$ cat src/rtl/pop_sequence_monitor.sv
// ---------------------------------------------------------------------------
// pop_sequence_monitor
//
// Receive-side checker for the POP timing outputs on the 2.5 MHz domain.
// Follows one pump -> MW(pi/2) -> free precession -> MW(pi/2) -> probe
// sequence at a time and measures each pulse width and the precession gap
// in clock cycles. A complete sequence is reported with a one-cycle
// meas_valid strobe. An ordering, overlap or timeout error gives a
// one-cycle seq_error strobe and a latched error_code instead.
//
// Ports
//   clk_2M5          in   1      2.5 MHz clock, the only clock
//   reset            in   1      synchronous, active-low reset
//   pump, MW, probe  in   1      pulses under test
//   sample           in   1      sample strobe, counted only inside PROBE
//   pump_len         out  WIDTH  cycles pump was high
//   pieovertwo_len   out  WIDTH  cycles of the first MW pulse
//   freeprecess_len  out  WIDTH  cycles from first MW fall to second MW rise
//   mw2_len          out  WIDTH  cycles of the second MW pulse
//   probe_len        out  WIDTH  cycles probe was high
//   sample_count     out  8      sample rises during probe, saturating
//   meas_valid       out  1      1-cycle strobe, all measurements updated
//   seq_error        out  1      1-cycle strobe on any error
//   error_code       out  2      0 none, 1 order, 2 overlap, 3 timeout
//   good_count       out  WIDTH  number of valid sequences, wraps
// ---------------------------------------------------------------------------
module pop_sequence_monitor #(
    parameter int WIDTH   = 16,
    parameter int TIMEOUT = 20000
) (
    input  logic             clk_2M5,
    input  logic             reset,
    input  logic             pump,
    input  logic             MW,
    input  logic             probe,
    input  logic             sample,
    output logic [WIDTH-1:0] pump_len,
    output logic [WIDTH-1:0] pieovertwo_len,
    output logic [WIDTH-1:0] freeprecess_len,
    output logic [WIDTH-1:0] mw2_len,
    output logic [WIDTH-1:0] probe_len,
    output logic [7:0]       sample_count,
    output logic             meas_valid,
    output logic             seq_error,
    output logic [1:0]       error_code,
    output logic [WIDTH-1:0] good_count
);

    typedef enum logic [3:0] {
        S_IDLE, S_PUMP, S_GAP1, S_MW1, S_PRECESS, S_MW2, S_GAP2, S_PROBE, S_REPORT
    } state_t;

    localparam int IN_PUMP   = 0;
    localparam int IN_MW     = 1;
    localparam int IN_PROBE  = 2;
    localparam int IN_SAMPLE = 3;

    localparam logic [1:0] ERR_NONE    = 2'd0;
    localparam logic [1:0] ERR_ORDER   = 2'd1;
    localparam logic [1:0] ERR_OVERLAP = 2'd2;
    localparam logic [1:0] ERR_TIMEOUT = 2'd3;

    localparam logic [WIDTH-1:0] LEN_MAX     = '1;
    localparam logic [WIDTH-1:0] TIMEOUT_CNT = WIDTH'(TIMEOUT);

    state_t           state, state_next;
    logic [3:0]       in_q, in_hist;     // {sample, probe, MW, pump}
    logic [3:0]       rise, exp_rise;
    logic [2:0]       fall;
    logic             overlap, advance;
    logic [1:0]       err;
    logic [WIDTH-1:0] run_cnt;           // cycles spent in the current state
    logic [WIDTH-1:0] pend_pump, pend_mw1, pend_prec, pend_mw2, pend_probe;
    logic [7:0]       pend_samples;

    // NOTE: the input stage is deliberately left out of reset. It keeps
    // sampling while reset is low, so a level held across the release
    // leaves history equal to the registered value and produces no edge.
    always_ff @(posedge clk_2M5) begin
        // NOTE: non-blocking assignments make in_hist take the old in_q,
        // which is exactly the one-cycle history needed for edge detection.
        in_q    <= {sample, probe, MW, pump};
        in_hist <= in_q;
    end

    assign rise    = in_q & ~in_hist;
    assign fall    = ~in_q[2:0] & in_hist[2:0];
    assign overlap = (in_q[IN_PUMP] & in_q[IN_MW])  |
                     (in_q[IN_PUMP] & in_q[IN_PROBE]) |
                     (in_q[IN_MW]   & in_q[IN_PROBE]);

    // Every state holds one measured level until its exit edge, so the
    // dwell counter doubles as the length counter for that state.
    always_comb begin
        // NOTE: every output of this block gets a default first so no
        // path through the case statement can infer a latch.
        state_next = state;
        exp_rise   = 4'b0000;
        advance    = 1'b0;
        err        = ERR_NONE;

        case (state)
            S_IDLE:    if (rise[IN_PUMP]) state_next = S_PUMP;
            S_PUMP:    begin
                advance = fall[IN_PUMP];
                if (advance) state_next = S_GAP1;
            end
            S_GAP1:    begin
                exp_rise[IN_MW] = 1'b1;
                advance = rise[IN_MW];
                if (advance) state_next = S_MW1;
            end
            S_MW1:     begin
                advance = fall[IN_MW];
                if (advance) state_next = S_PRECESS;
            end
            S_PRECESS: begin
                exp_rise[IN_MW] = 1'b1;
                advance = rise[IN_MW];
                if (advance) state_next = S_MW2;
            end
            S_MW2:     begin
                advance = fall[IN_MW];
                if (advance) state_next = S_GAP2;
            end
            S_GAP2:    begin
                exp_rise[IN_PROBE] = 1'b1;
                advance = rise[IN_PROBE];
                if (advance) state_next = S_PROBE;
            end
            S_PROBE:   begin
                exp_rise[IN_SAMPLE] = 1'b1;
                advance = fall[IN_PROBE];
                if (advance) state_next = S_REPORT;
            end
            default:   state_next = S_IDLE;   // S_REPORT lasts one cycle
        endcase

        // Errors pre-empt any transition on the same edge.
        if (state != S_IDLE && state != S_REPORT) begin
            if (overlap)                    err = ERR_OVERLAP;
            else if (|(rise & ~exp_rise))   err = ERR_ORDER;
            else if (run_cnt == TIMEOUT_CNT) err = ERR_TIMEOUT;
            if (err != ERR_NONE) state_next = S_IDLE;
        end
    end

    always_ff @(posedge clk_2M5) begin
        if (!reset) begin
            state           <= S_IDLE;
            run_cnt         <= '0;
            pend_pump       <= '0;
            pend_mw1        <= '0;
            pend_prec       <= '0;
            pend_mw2        <= '0;
            pend_probe      <= '0;
            pend_samples    <= '0;
            pump_len        <= '0;
            pieovertwo_len  <= '0;
            freeprecess_len <= '0;
            mw2_len         <= '0;
            probe_len       <= '0;
            sample_count    <= '0;
            meas_valid      <= 1'b0;
            seq_error       <= 1'b0;
            error_code      <= ERR_NONE;
            good_count      <= '0;
        end else begin
            state      <= state_next;
            meas_valid <= 1'b0;
            seq_error  <= 1'b0;

            if (state_next != state)  run_cnt <= WIDTH'(1);
            else if (run_cnt != LEN_MAX) run_cnt <= run_cnt + 1'b1;

            if (err != ERR_NONE) begin
                seq_error  <= 1'b1;
                error_code <= err;
            end else begin
                if (advance) begin
                    case (state)
                        S_PUMP:    pend_pump  <= run_cnt;
                        S_MW1:     pend_mw1   <= run_cnt;
                        S_PRECESS: pend_prec  <= run_cnt;
                        S_MW2:     pend_mw2   <= run_cnt;
                        S_PROBE:   pend_probe <= run_cnt;
                        default:   ;
                    endcase
                end
                if (state == S_IDLE && state_next == S_PUMP)
                    pend_samples <= '0;
                if (state == S_PROBE && rise[IN_SAMPLE] && pend_samples != 8'hFF)
                    pend_samples <= pend_samples + 1'b1;
                if (state == S_REPORT) begin
                    meas_valid      <= 1'b1;
                    pump_len        <= pend_pump;
                    pieovertwo_len  <= pend_mw1;
                    freeprecess_len <= pend_prec;
                    mw2_len         <= pend_mw2;
                    probe_len       <= pend_probe;
                    sample_count    <= pend_samples;
                    good_count      <= good_count + 1'b1;
                    error_code      <= ERR_NONE;
                end
            end
        end
    end

endmodule

$ cat config.mk
export PLATFORM = ihp-sg13g2
export DESIGN_NAME = pop_sequence_monitor
export DESIGN_NICKNAME = d
export VERILOG_FILES = /design/src/rtl/pop_sequence_monitor.sv
export SDC_FILE = /design/constraint.sdc
export NUM_CORES = 1
export LEC_CHECK = 0
export BUFFER_PORTS_ARGS = -buffer_cell sg13g2_buf_2
export CORE_MARGIN = 20
export CORE_UTILIZATION = 40
export DETAILED_ROUTE_END_ITERATION = 8
export SYNTH_ARGS = -nofsm -noshare
export SYNTH_HDL_FRONTEND = slang
export SYNTH_SLANG_ARGS = --single-unit
$ cat constraint.sdc
create_clock -name clk_2M5 -period 2 [get_ports clk_2M5]
set_clock_uncertainty 0.2 [all_clocks]
set_input_delay 0.3 -clock clk_2M5 [delete_from_list [all_inputs] [get_ports clk_2M5]]
set_output_delay 0.3 -clock clk_2M5 [all_outputs]
set_load 0.005 [all_outputs]
## Word-level counts from Yosys, hierarchy flattened

Cells that the tools add are included.

- $add $sub $neg: 3
- Multiplexer cells: 28
- Bitwise gates (word level): 13
- Reductions and logical operators: 23
- Equality and inequality tests: 14

Operators with widths:

| kind | count |
|---|---|
| two-way mux 4 bit | 10 |
| adder 16 x 1 -> 16 bit (second input constant) | 2 |
| case mux 4 bit (8 select lines) | 1 |
| equality test 16 x 15 -> 1 bit (second input constant) | 1 |
| equality test 4 x 3 -> 1 bit (second input constant) | 4 |
| two-way mux 8 bit | 2 |
| != test 16 bit (second input constant) | 1 |
| AND reduction 3 bit | 5 |
| two-way mux 2 bit | 7 |
| nonzero test 2 bit | 5 |
| adder 8 x 1 -> 8 bit (second input constant) | 1 |
| bitwise AND 4 bit | 2 |
| equality test 4 x 1 -> 1 bit (second input constant) | 2 |
| equality test 4 x 2 -> 1 bit (second input constant) | 2 |
| != test 8 bit (second input constant) | 1 |
| inverter 4 bit | 2 |
| OR reduction 2 bit | 4 |
| two-way mux 1 bit | 7 |
| case mux 1 bit (5 select lines) | 1 |
| equality test 4 bit (second input constant) | 1 |
| logical AND 1 bit | 4 |
| zero test 4 bit | 1 |
| != test 4 bit | 1 |
| != test 4 bit (second input constant) | 1 |
| other kinds (8) | 13 |

- Word-level logic and storage cells: 102
- Output and inout port bits: 108
- Register bits: 224
- Input port bits: 6

## Logic depth before layout (Yosys ltp)

Gate-level depths: netlist (run 1).

- Depth in word-level cells: 16
- Depth in mapped cells: 11
- Depth with buffers taken out: 7

## Worst setup path after synthesis (run 1)

Ideal clock, no wire load.

- Kind: reg-to-reg
- Start: reg state[2]
- End: reg pend_probe[15]
- Arrival time: 1.417 ns
- Required time: 1.676 ns
- Library setup time: 0.124 ns
- Path buffers: 4
- Stages on the path, launching flop included: 12
- Setup slack: 0.259 ns
- Period minus slack after synthesis: 1.741 ns
- Path through: dfrbpq_1 -> buf_8 -> nor2b_2 -> buf_8 -> a21oi_2 -> nor4_2 -> nand2_2 -> buf_8 -> nor3_2 -> buf_8 -> nand2_1 -> a21oi_2

- Cells in the longest elaborated chain, start to end: 13
- Elaborated cells between the ends (all ways): 26
- Classes of those cells: eq/ne (8); mux (8); bitwise (3); reduce/logical (7)

RTL lines:

| element | line | source |
|---|---|---|
| from (decl) | 66 | `state_t state, state_next;` |
| from (signal assigned) | 169 | `state <= state_next;` |
| equality test 4 x 3 -> 1 bit or equality test 4 x 2 -> 1 bit (tied branches) | 102 | `case (state)` |
| OR reduction 2 bit (no line) | -- |  |
| two-way mux 1 bit | 102 |  |
| inverter 4 bit | 142 | `else if (\|(rise & ~exp_rise)) err = ERR_ORDER;` |
| bitwise AND 4 bit | 142 |  |
| OR reduction 4 bit | 142 |  |
| two-way mux 2 bit | 142 |  |
| two-way mux 2 bit | 141 | `if (overlap) err = ERR_OVERLAP;` |
| two-way mux 2 bit (2 in a row) | 140 | `if (state != S_IDLE && state != S_REPORT) begin` |
| nonzero test 2 bit | 176 | `if (err != ERR_NONE) begin` |
| inverter 1 bit (no line) | -- |  |
| AND reduction 3 bit (no line) * | -- |  |
| to (signal assigned) | 186 | `S_PROBE: pend_probe <= run_cnt;` |
| to (decl) | 73 | `logic [WIDTH-1:0] pend_pump, pend_mw1, pend_prec, pend_mw2, pend_probe;` |

Mark *: on every way between the ends. The rest lies on a longest branch, timed or not. The select of a mux whose other input is x is not followed.
A chain may end at the register's enable or synchronous reset.

## Final worst setup path (run 1)

- Start: reg state[2]
- End: reg run_cnt[8]

- Cells in the longest elaborated chain, start to end: 14
- Elaborated cells between the ends (all ways): 35
- Classes of those cells: eq/ne (9); mux (17); bitwise (2); reduce/logical (7)

RTL lines:

| element | line | source |
|---|---|---|
| equality test 4 x 3 -> 1 bit or equality test 4 x 2 -> 1 bit (tied branches) | 102 |  |
| OR reduction 2 bit (no line) | -- |  |
| two-way mux 1 bit | 102 |  |
| inverter 4 bit | 142 |  |
| bitwise AND 4 bit | 142 |  |
| OR reduction 4 bit | 142 |  |
| two-way mux 2 bit | 142 |  |
| two-way mux 2 bit | 141 |  |
| two-way mux 2 bit | 140 |  |
| nonzero test 2 bit | 144 | `if (err != ERR_NONE) state_next = S_IDLE;` |
| two-way mux 4 bit | 144 |  |
| two-way mux 4 bit | 140 |  |
| != test 4 bit * | 173 | `if (state_next != state) run_cnt <= WIDTH'(1);` |
| OR reduction 2 bit (no line) * | -- |  |
| to (signal assigned) | 174 | `else if (run_cnt != LEN_MAX) run_cnt <= run_cnt + 1'b1;` |
| to (decl) | 72 | `logic [WIDTH-1:0] run_cnt;` |

Marked as above.

==> results of run 1 <==
==> layout make-up <==
type / count / area share, %
sequential: 224 / 48.64
multi-input combinational: 714 / 27.82
timing repair buffer: 254 / 9.891
tie: 224 / 7.205
clock buffer: 33 / 6.152
inverter: 12 / 0.2895
==> flip-flops by register name, summed over array words and instances (netlist names) <==
name	cells
state	4
probe_len	16
pend_mw2	16
meas_valid	1
in_hist	4
in_q	4
pend_pump	16
pump_len	16
pend_samples	8
pend_mw1	16
mw2_len	16
good_count	16
pend_prec	16
freeprecess_len	16
pend_probe	16
seq_error	1
sample_count	8
error_code	2
run_cnt	16
pieovertwo_len	16
==> metrics by stage <==
stage / hold WS, ns / instances / utilization (%) / area, µm² / setup slack [ns]
final: 0.008777 / 1461 / 50.81 / 22560 / 0.1062
after global routing: 0.01425 / 1461 / 50.81 / 22560 / 0.01648
after CTS: 0.01250 / 1457 / 50.66 / 22500 / 0.02394
after detailed placement: 0.005831 / 1420 / 47.37 / 21040 / -0.005924
after global placement: 0.002025 / 1420 / 47.37 / 21040 / 0.07544
after floorplan: -0.006677 / 1259 / - / 19950 / 0.2585
==> cell families (layout without fill, tap and decap cells) <==
| kind of cell | after synthesis | count (layout) | share of synthesized area, % |
|---|---|---|---|
| compound gates | 224 | 224 | 11.18 |
| xor+xnor | 26 | 26 | 2.058 |
| buf+inv | 97 | 299 | 5.987 |
| flops | 224 | 224 | 59.85 |
| mux | 1 | 1 | 0.09896 |
| other cells | 1 | 224 | 0.03958 |
| simple gates | 463 | 463 | 20.78 |
==> how the worst max path moves through the flow <==
stage / start / to / slack, ns / depth (start not counted)
after CTS: state[2] / pend_probe[11] / 0.02 / 9
after global routing: state[1] / pend_samples[2] / 0.02 / 9
after detailed placement: state[2] / pend_prec[3] / -0.006 / 9
after floorplan: state[2] / pend_probe[15] / 0.26 / 11
after global placement: state[2] / pend_prec[0] / 0.08 / 9
final: state[2] / run_cnt[8] / 0.11 / 11
==> cells in the final DEF, fill, tap and decap left out, drive strengths merged, types with 7 or more instances in the layout <==
master	count
nand4	10
or3	8
buf	283
inv	12
a21oi	146
tiehi	224
nor2	41
o21ai	76
dfrbpq	224
nand3	62
nand2b	30
nor3	11
nor2b	11
nand2	248
xnor2	18
xor2	8
nor4	7
and2	22
==> routing by layer <==
metal,GRT usage [%],wire length [µm],up-vias
Metal3,11.12,15030,96
Metal5,0,2,-
Metal1,-,-,4262
Metal2,16.93,18320,3387
Metal4,0.03345,576,2
==> worst max-delay path: cells and delay by family, from the launching register on <==
kind | cells | cell delay, ns
compound gates | 2 | 0.21
buf+inv | 4 | 0.52
flops | 1 | 0.27
simple gates | 5 | 0.57
==> repair_timing <==
item | CTS | global route
endpoints found under the setup margin | 4 | 89
pin swaps | 0 | 2
hold buffers | 4 | 0
setup buffers | 0 | 4
endpoints found under the hold margin | 4 | 0
gates resized for setup | 1 | 4
==> report_power, final <==
part | internal (mW) | switching [mW]
logic | 0.0491 | 0.142
registers | 6.08 | 0.00600
clock network | 2.20 | 1.24
==> run summary, run 1 <==
FLOORPLANNING
------------------------------------------------------------------------------------------
Die Y-Extent                                                                      254.1 µm
Starting density of the core                                                        41.29%
Standard cell core area                                                          44410 µm²
Boundary pin count                                                                     114
Full die area                                                                    64560 µm²
Taps Inserted                                                                            0
Std-Cell Rows                                                                           55
Horiz. Die Dim                                                                    254.1 µm

SYNTH
------------------------------------------------------------------------------------------
Post-synthesis instance total                                                         1036
Mean instance size in the synthesized netlist                                    17.70 µm²
Area share of the largest cell type after synthesis                                 59.85%
Post-synthesis cell type count                                                          35
Synthesized area                                                                 18330 µm²
Most used standard cell by instance count after synthesis                     sg13g2_nand2_1
Post-synth top cells                                                          sg13g2_nand2_1, sg13g2_dfrbpq_1, sg13g2_a21oi_1
Library cell with the largest summed area after synthesis                     sg13g2_dfrbpq_1
Yosys warning total                                                                      1
Flip-flop cell with the highest count after synthesis                         sg13g2_dfrbpq_1
Cell types with the largest area share after synthesis                        sg13g2_dfrbpq_1, sg13g2_nand2_1, sg13g2_a21oi_1
Proportion of synthesized chip area in sequential cells                             59.85%
Synth Register Bits                                                                    224

CRITICAL PATH
------------------------------------------------------------------------------------------
Worst reg2reg path startpoint                                                     state[2]
CP max FO                                                                                8
Longest individual stage delay on the worst path                                   0.27 ns
List of cells traversed by the critical path                                  nor2b_2 > buf_8 > a21oi_2 > nor4_2 > buf_2 > and2_1 > nand2_1 > a221oi_1 > buf_2 > buf_8 > and2_1
Nature of the critical path endpoint                                                  flop
R2R depth                                                                               11
End of the worst register-to-register path                                      run_cnt[8]
Setup slack of the worst register-to-register path                                 0.11 ns
CP Data Arrival Time                                                               1.88 ns
Path type of the worst setup path                                                  reg2reg
Nature of the critical path startpoint                                                flop
CP required                                                                        1.98 ns
Library cell contributing the largest single delay on the critical path       sg13g2_dfrbpq_1

TIMING
------------------------------------------------------------------------------------------
Final total negative setup slack                                                      0 ns
Actual slew at the worst max-slew pin                                            0.3352 ns
Highest Clock Rate                                                              0.5280 GHz
Setup repair after global routing missed its margin                                  false
Final setup viols                                                                        0
Count of final hold-check violations                                                     0
Rel. slew slack                                                                     86.63%
Final slew viol count                                                                    0
Post-layout minimum cycle time                                                    1.894 ns
Ratio of final minimum period to clock period                                       94.69%
Pins over their fanout limit                                                             0

GRT
------------------------------------------------------------------------------------------
Largest net degree at the start of global routing                                        9
All-layer global routing usage                                                      6.871%
Wire length of the first global-routing pass                                      53.41 mm
Antenna violations before repair                                                         0
GR Overflow Total                                                                        0
Via count of the first global-routing pass                                            8123

DRT
------------------------------------------------------------------------------------------
Post-route DRC violation count                                                           0
Number of vias per cell                                                              5.303
Number of violations reported at the end of detailed-routing iteration 0               313
Detailed-route wire length                                                        33.93 mm
Number of iterations in the first detailed-routing pass                                  5
Mean routed wirelength per cell                                                   23.23 µm
Detail Route Antenna Nets                                                                0
Overall via count from detail_route                                                   7747

POWER
------------------------------------------------------------------------------------------
Overall power of the completed layout                                             9.718 mW
Cell Pwr Density                                                              430.7 nW/µm²
IR Drop Worst-Case VDD                                                            10.35 mV
Leak pwr                                                                           1472 nW

HOLD PATH
------------------------------------------------------------------------------------------
Worst hold stages                                                                        0
Worst hold path type                                                               reg2reg
Worst hold endpoint                                                             in_hist[3]
Worst Min Path Start                                                               in_q[3]

CELLS AND AREA
------------------------------------------------------------------------------------------
Layout net count                                                                      1469
Multi-input combinational cell area                                               6278 µm²
# fillers                                                                             2554
Sequential Area                                                                  10970 µm²
Share of final-layout standard cells stronger than drive strength 1                 12.87%
Growth of design area from synthesis to finish                                      23.06%
Number of antenna repair diodes                                                          0

CLOCK TREE
------------------------------------------------------------------------------------------
Depth of the CTS H-tree                                                                  2
Num CTS Buffers                                                                         33
Clock edge transition at the registers on the reported setup and hold paths        0.03 ns
Library cell used as clock root buffer                                        sg13g2_buf_8
Clock net sink count                                                                   224
Maximum buffer depth of the clock tree                                                   3
Clock tree from TritonCTS                                                             done
Clock latency of the later-clocked register in the worst-skew pair                 0.30 ns

OUTCOME
------------------------------------------------------------------------------------------
Outcome                                                                          completed

RUN
------------------------------------------------------------------------------------------
Count of maximum capacitance violations                                                  0

PLACE
------------------------------------------------------------------------------------------
Port Buf Inserts                                                                       113
Total half-perimeter wirelength after legalization and detailed placement         26.56 mm
Weighted congestion reported at the end of routability-driven placement             0.5103

Note: power is estimated with default switching activity, not from simulation.
==> run 2, diff against run 1 <==
--- a/config.mk
+++ b/config.mk
@@ -9,6 +9,7 @@
 export CORE_MARGIN = 20
 export CORE_UTILIZATION = 40
 export DETAILED_ROUTE_END_ITERATION = 8
+export SETUP_SLACK_MARGIN = 0.3
 export SYNTH_ARGS = -nofsm -noshare
 export SYNTH_HDL_FRONTEND = slang
 export SYNTH_SLANG_ARGS = --single-unit
==> run 2 against run 1 <==
  * Sequential cell count unchanged
  * Critical path depth down 1
  * Sequential share of layout area down 2.3 points
  * Die area unchanged
  * Hold slack worse by 0.0017 ns
==> run summary, run 2 (synthesized netlist as in run 1, its figures left out) <==
POWER
------------------------------------------------------------------------------------------
Switching fraction of total power                                                   14.31%   +0.068 points
Leak pwr                                                                           1423 nW   -3.3%
Switching power of the nets                                                       1.396 mW   +0.93%
Reg power frac                                                                       62.3%   -0.3 points
Comb pwr share                                                                        2.4%   +0.4 points
IR Drop Worst-Case VDD                                                            10.72 mV   +3.6%
Cell Pwr Density                                                              411.7 nW/µm²   -4.4%
Internal power                                                                    8.364 mW   +0.37%
Clock network power share                                                            35.3%   about the same

TIMING
------------------------------------------------------------------------------------------
Final slew viol count                                                                    0   unchanged
Highest Clock Rate                                                              0.5615 GHz   +6.3%
Setup repair after global routing missed its margin                                   true
Rel. slew slack                                                                     88.75%   +2.1 points
Count of final hold-check violations                                                     0   unchanged
Pins over their fanout limit                                                             0   unchanged
Actual slew at the worst max-slew pin                                            0.2821 ns   -0.05307 ns
Crit path setup slack, layout                                                    0.2191 ns   +0.1129 ns
Post-layout minimum cycle time                                                    1.781 ns   -0.1129 ns
Final setup viols                                                                        0   unchanged
Ratio of final minimum period to clock period                                       89.05%   -5.6 points

CELLS AND AREA
------------------------------------------------------------------------------------------
Final Core Density                                                                  53.39%   +2.6 points
Non-filler cells, final                                                               1491   +2.1%
Number of antenna repair diodes                                                          0   unchanged
# fillers                                                                             2483   -2.8%
Top library cells by usage in the layout, fill and taps aside                 sg13g2_nand2_1, sg13g2_tiehi, sg13g2_dfrbpq_1, sg13g2_buf_2, sg13g2_a21oi_1
Layout net count                                                                      1499   +2.0%
Share of final-layout standard cells stronger than drive strength 1                 18.65%   +5.8 points
Growth of design area from synthesis to finish                                      29.31%

DRT
------------------------------------------------------------------------------------------
Mean routed wirelength per cell                                                   23.53 µm   +1.3%
Detailed-route wire length                                                        35.09 mm   +3.4%
Number of iterations in the first detailed-routing pass                                  4   -1
Number of vias per cell                                                              5.281   -0.41%
Overall via count from detail_route                                                   7874   +1.6%
Detail Route Antenna Nets                                                                0   unchanged
Number of violations reported at the end of detailed-routing iteration 0               334   +6.7%
Post-route DRC violation count                                                           0   unchanged

CLOCK TREE
------------------------------------------------------------------------------------------
Maximum buffer depth of the clock tree                                                   3   unchanged
Clock edge transition at the registers on the reported setup and hold paths        0.03 ns   about the same
Num CTS Buffers                                                                         33   unchanged
Clock latency of the later-clocked register in the worst-skew pair                 0.31 ns   about the same
Clock tree from TritonCTS                                                             done
Library cell used as clock root buffer                                        sg13g2_buf_8
Depth of the CTS H-tree                                                                  2   unchanged
Clock net sink count                                                                   224   unchanged

FLOORPLANNING
------------------------------------------------------------------------------------------
Standard cell core area                                                          44410 µm²   unchanged
Starting density of the core                                                        41.29%   unchanged
Boundary pin count                                                                     114   unchanged
Taps Inserted                                                                            0   unchanged
Horiz. Die Dim                                                                    254.1 µm   unchanged
Full die area                                                                    64560 µm²   unchanged
Std-Cell Rows                                                                           55   unchanged
Die Y-Extent                                                                      254.1 µm   unchanged

HOLD PATH
------------------------------------------------------------------------------------------
Worst hold endpoint                                                             in_hist[3]
Worst hold stages                                                                        0   unchanged
Worst Min Path Start                                                               in_q[3]
Worst hold path type                                                               reg2reg

CRITICAL PATH
------------------------------------------------------------------------------------------
R2R depth                                                                               10   -1
Worst reg2reg path startpoint                                                     state[1]
CP Data Arrival Time                                                               1.75 ns   -0.13 ns
Nature of the critical path endpoint                                                  flop
CP max FO                                                                                7   -1
End of the worst register-to-register path                                    pend_prec[12]
Nature of the critical path startpoint                                                flop
Setup slack of the worst register-to-register path                                 0.22 ns   +0.11 ns
Path type of the worst setup path                                                  reg2reg
CP required                                                                        1.97 ns   about the same

GRT
------------------------------------------------------------------------------------------
GR Overflow Total                                                                        0   unchanged
Wire length of the first global-routing pass                                      54.01 mm   +1.1%
Largest net degree at the start of global routing                                        9   unchanged
All-layer global routing usage                                                      6.974%   +0.10 points
Antenna violations before repair                                                         0   unchanged
Via count of the first global-routing pass                                            8157   +0.42%

RUN
------------------------------------------------------------------------------------------
Count of maximum capacitance violations                                                  0   unchanged

PLACE
------------------------------------------------------------------------------------------
Placement Setup Slack                                                          -0.01873 ns   -0.01280 ns
Port Buf Inserts                                                                       113   unchanged
Total half-perimeter wirelength after legalization and detailed placement         26.63 mm   +0.28%
Weighted congestion reported at the end of routability-driven placement             0.5139   +0.71%
Placed Cells incl. Taps                                                               1419   -0.070%

OUTCOME
------------------------------------------------------------------------------------------
Outcome                                                                          completed

[run 2: changes by cell type in the layout (fill, tap and decap cells not counted), moves of 4 or more]
cell / previous run / this run
sg13g2_a21oi_1: 143 / 120
sg13g2_nand2_1: 246 / 224
sg13g2_and2_2: 0 / 4
sg13g2_buf_16: 28 / 36
sg13g2_a21oi_2: 3 / 26
sg13g2_buf_8: 10 / 31
sg13g2_dfrbpq_1: 224 / 220
sg13g2_nand2_2: 2 / 24
sg13g2_dfrbpq_2: 0 / 4
sg13g2_buf_1: 108 / 112
sg13g2_and2_1: 22 / 18
[run 2: worst max-delay path by stage]
| stage | start | slack, ns | cells past startpoint | end |
|---|---|---|---|---|
| finish | state[1] | 0.22 | 10 | pend_prec[12] |
| global route | state[1] | 0.11 | 11 | good_count[10] |
| CTS | state[1] | 0.26 | 10 | pend_prec[4] |
| detailed placement | state[3] | -0.02 | 9 | run_cnt[4] |
| global placement | state[1] | 0.08 | 9 | run_cnt[4] |
| floorplan | state[2] | 0.26 | 11 | pend_probe[15] |
[run 2: final cells by class]
type | count | area [µm²] | area share, %
Multi-Input combinational cell | 714 | 6563 | 27.68
Sequential cell | 224 | 10980 | 46.31
Tie cell | 224 | 1626 | 6.857
Timing Repair Buffer | 284 | 3086 | 13.02
Clock buffer | 33 | 1388 | 5.854
Inverter | 12 | 65.32 | 0.2755
[run 2: power by group through the flow]
stage                     Combinational, mW  Clock, mW  Sequential (mW)
after global routing                  0.261       3.66             6.08
final                                 0.233       3.44             6.09
after CTS                             0.194       3.51             6.08
after detailed placement              0.175          0             6.14
after floorplan                       0.136          0             6.13
after global placement                0.173          0             6.14
[run 2: timing repair]
action                                  4_1_cts  5_1_grt
hold endpoints to repair                      4        0
hold buffers                                  4        0
endpoints found under the setup margin      108      132
pin swaps                                    15       46
setup buffers                                16       19
resized for setup                            29      113
[run 2: worst max-delay path, stage by stage, from the launching register on]
cell and delay, ns:
sg13g2_dfrbpq_2 0.21, sg13g2_xor2_1 0.15, sg13g2_a21oi_2 0.08, sg13g2_nor4_2 0.13, sg13g2_buf_2 0.14, sg13g2_buf_1 0.09
sg13g2_a21oi_2 0.07, sg13g2_or3_2 0.30, sg13g2_buf_8 0.12, sg13g2_buf_16 0.07, sg13g2_o21ai_1 0.07
[run 2: metal layers]
layer,part of all wire [%],track usage (%),wire (µm)
Metal2,54,16.99,19120
Metal3,44,11.47,15410
Metal4,1.6,0,555
Metal5,0,0,0
[run 2: per-stage QoR]
stage | power, mW | setup TNS, ns | area [µm²] | hold slack [ns]
finish | 9.761 | 0 | 23710 | 0.007029
global route | 10.01 | 0 | 23710 | 0.002936
CTS | 9.784 | 0 | 22790 | 0.004847
detailed placement | 6.311 | -0.1134 | 21060 | 0.004410
global placement | 6.309 | 0 | 21060 | 0.002149
floorplan | 6.271 | 0 | 19960 | -0.006677
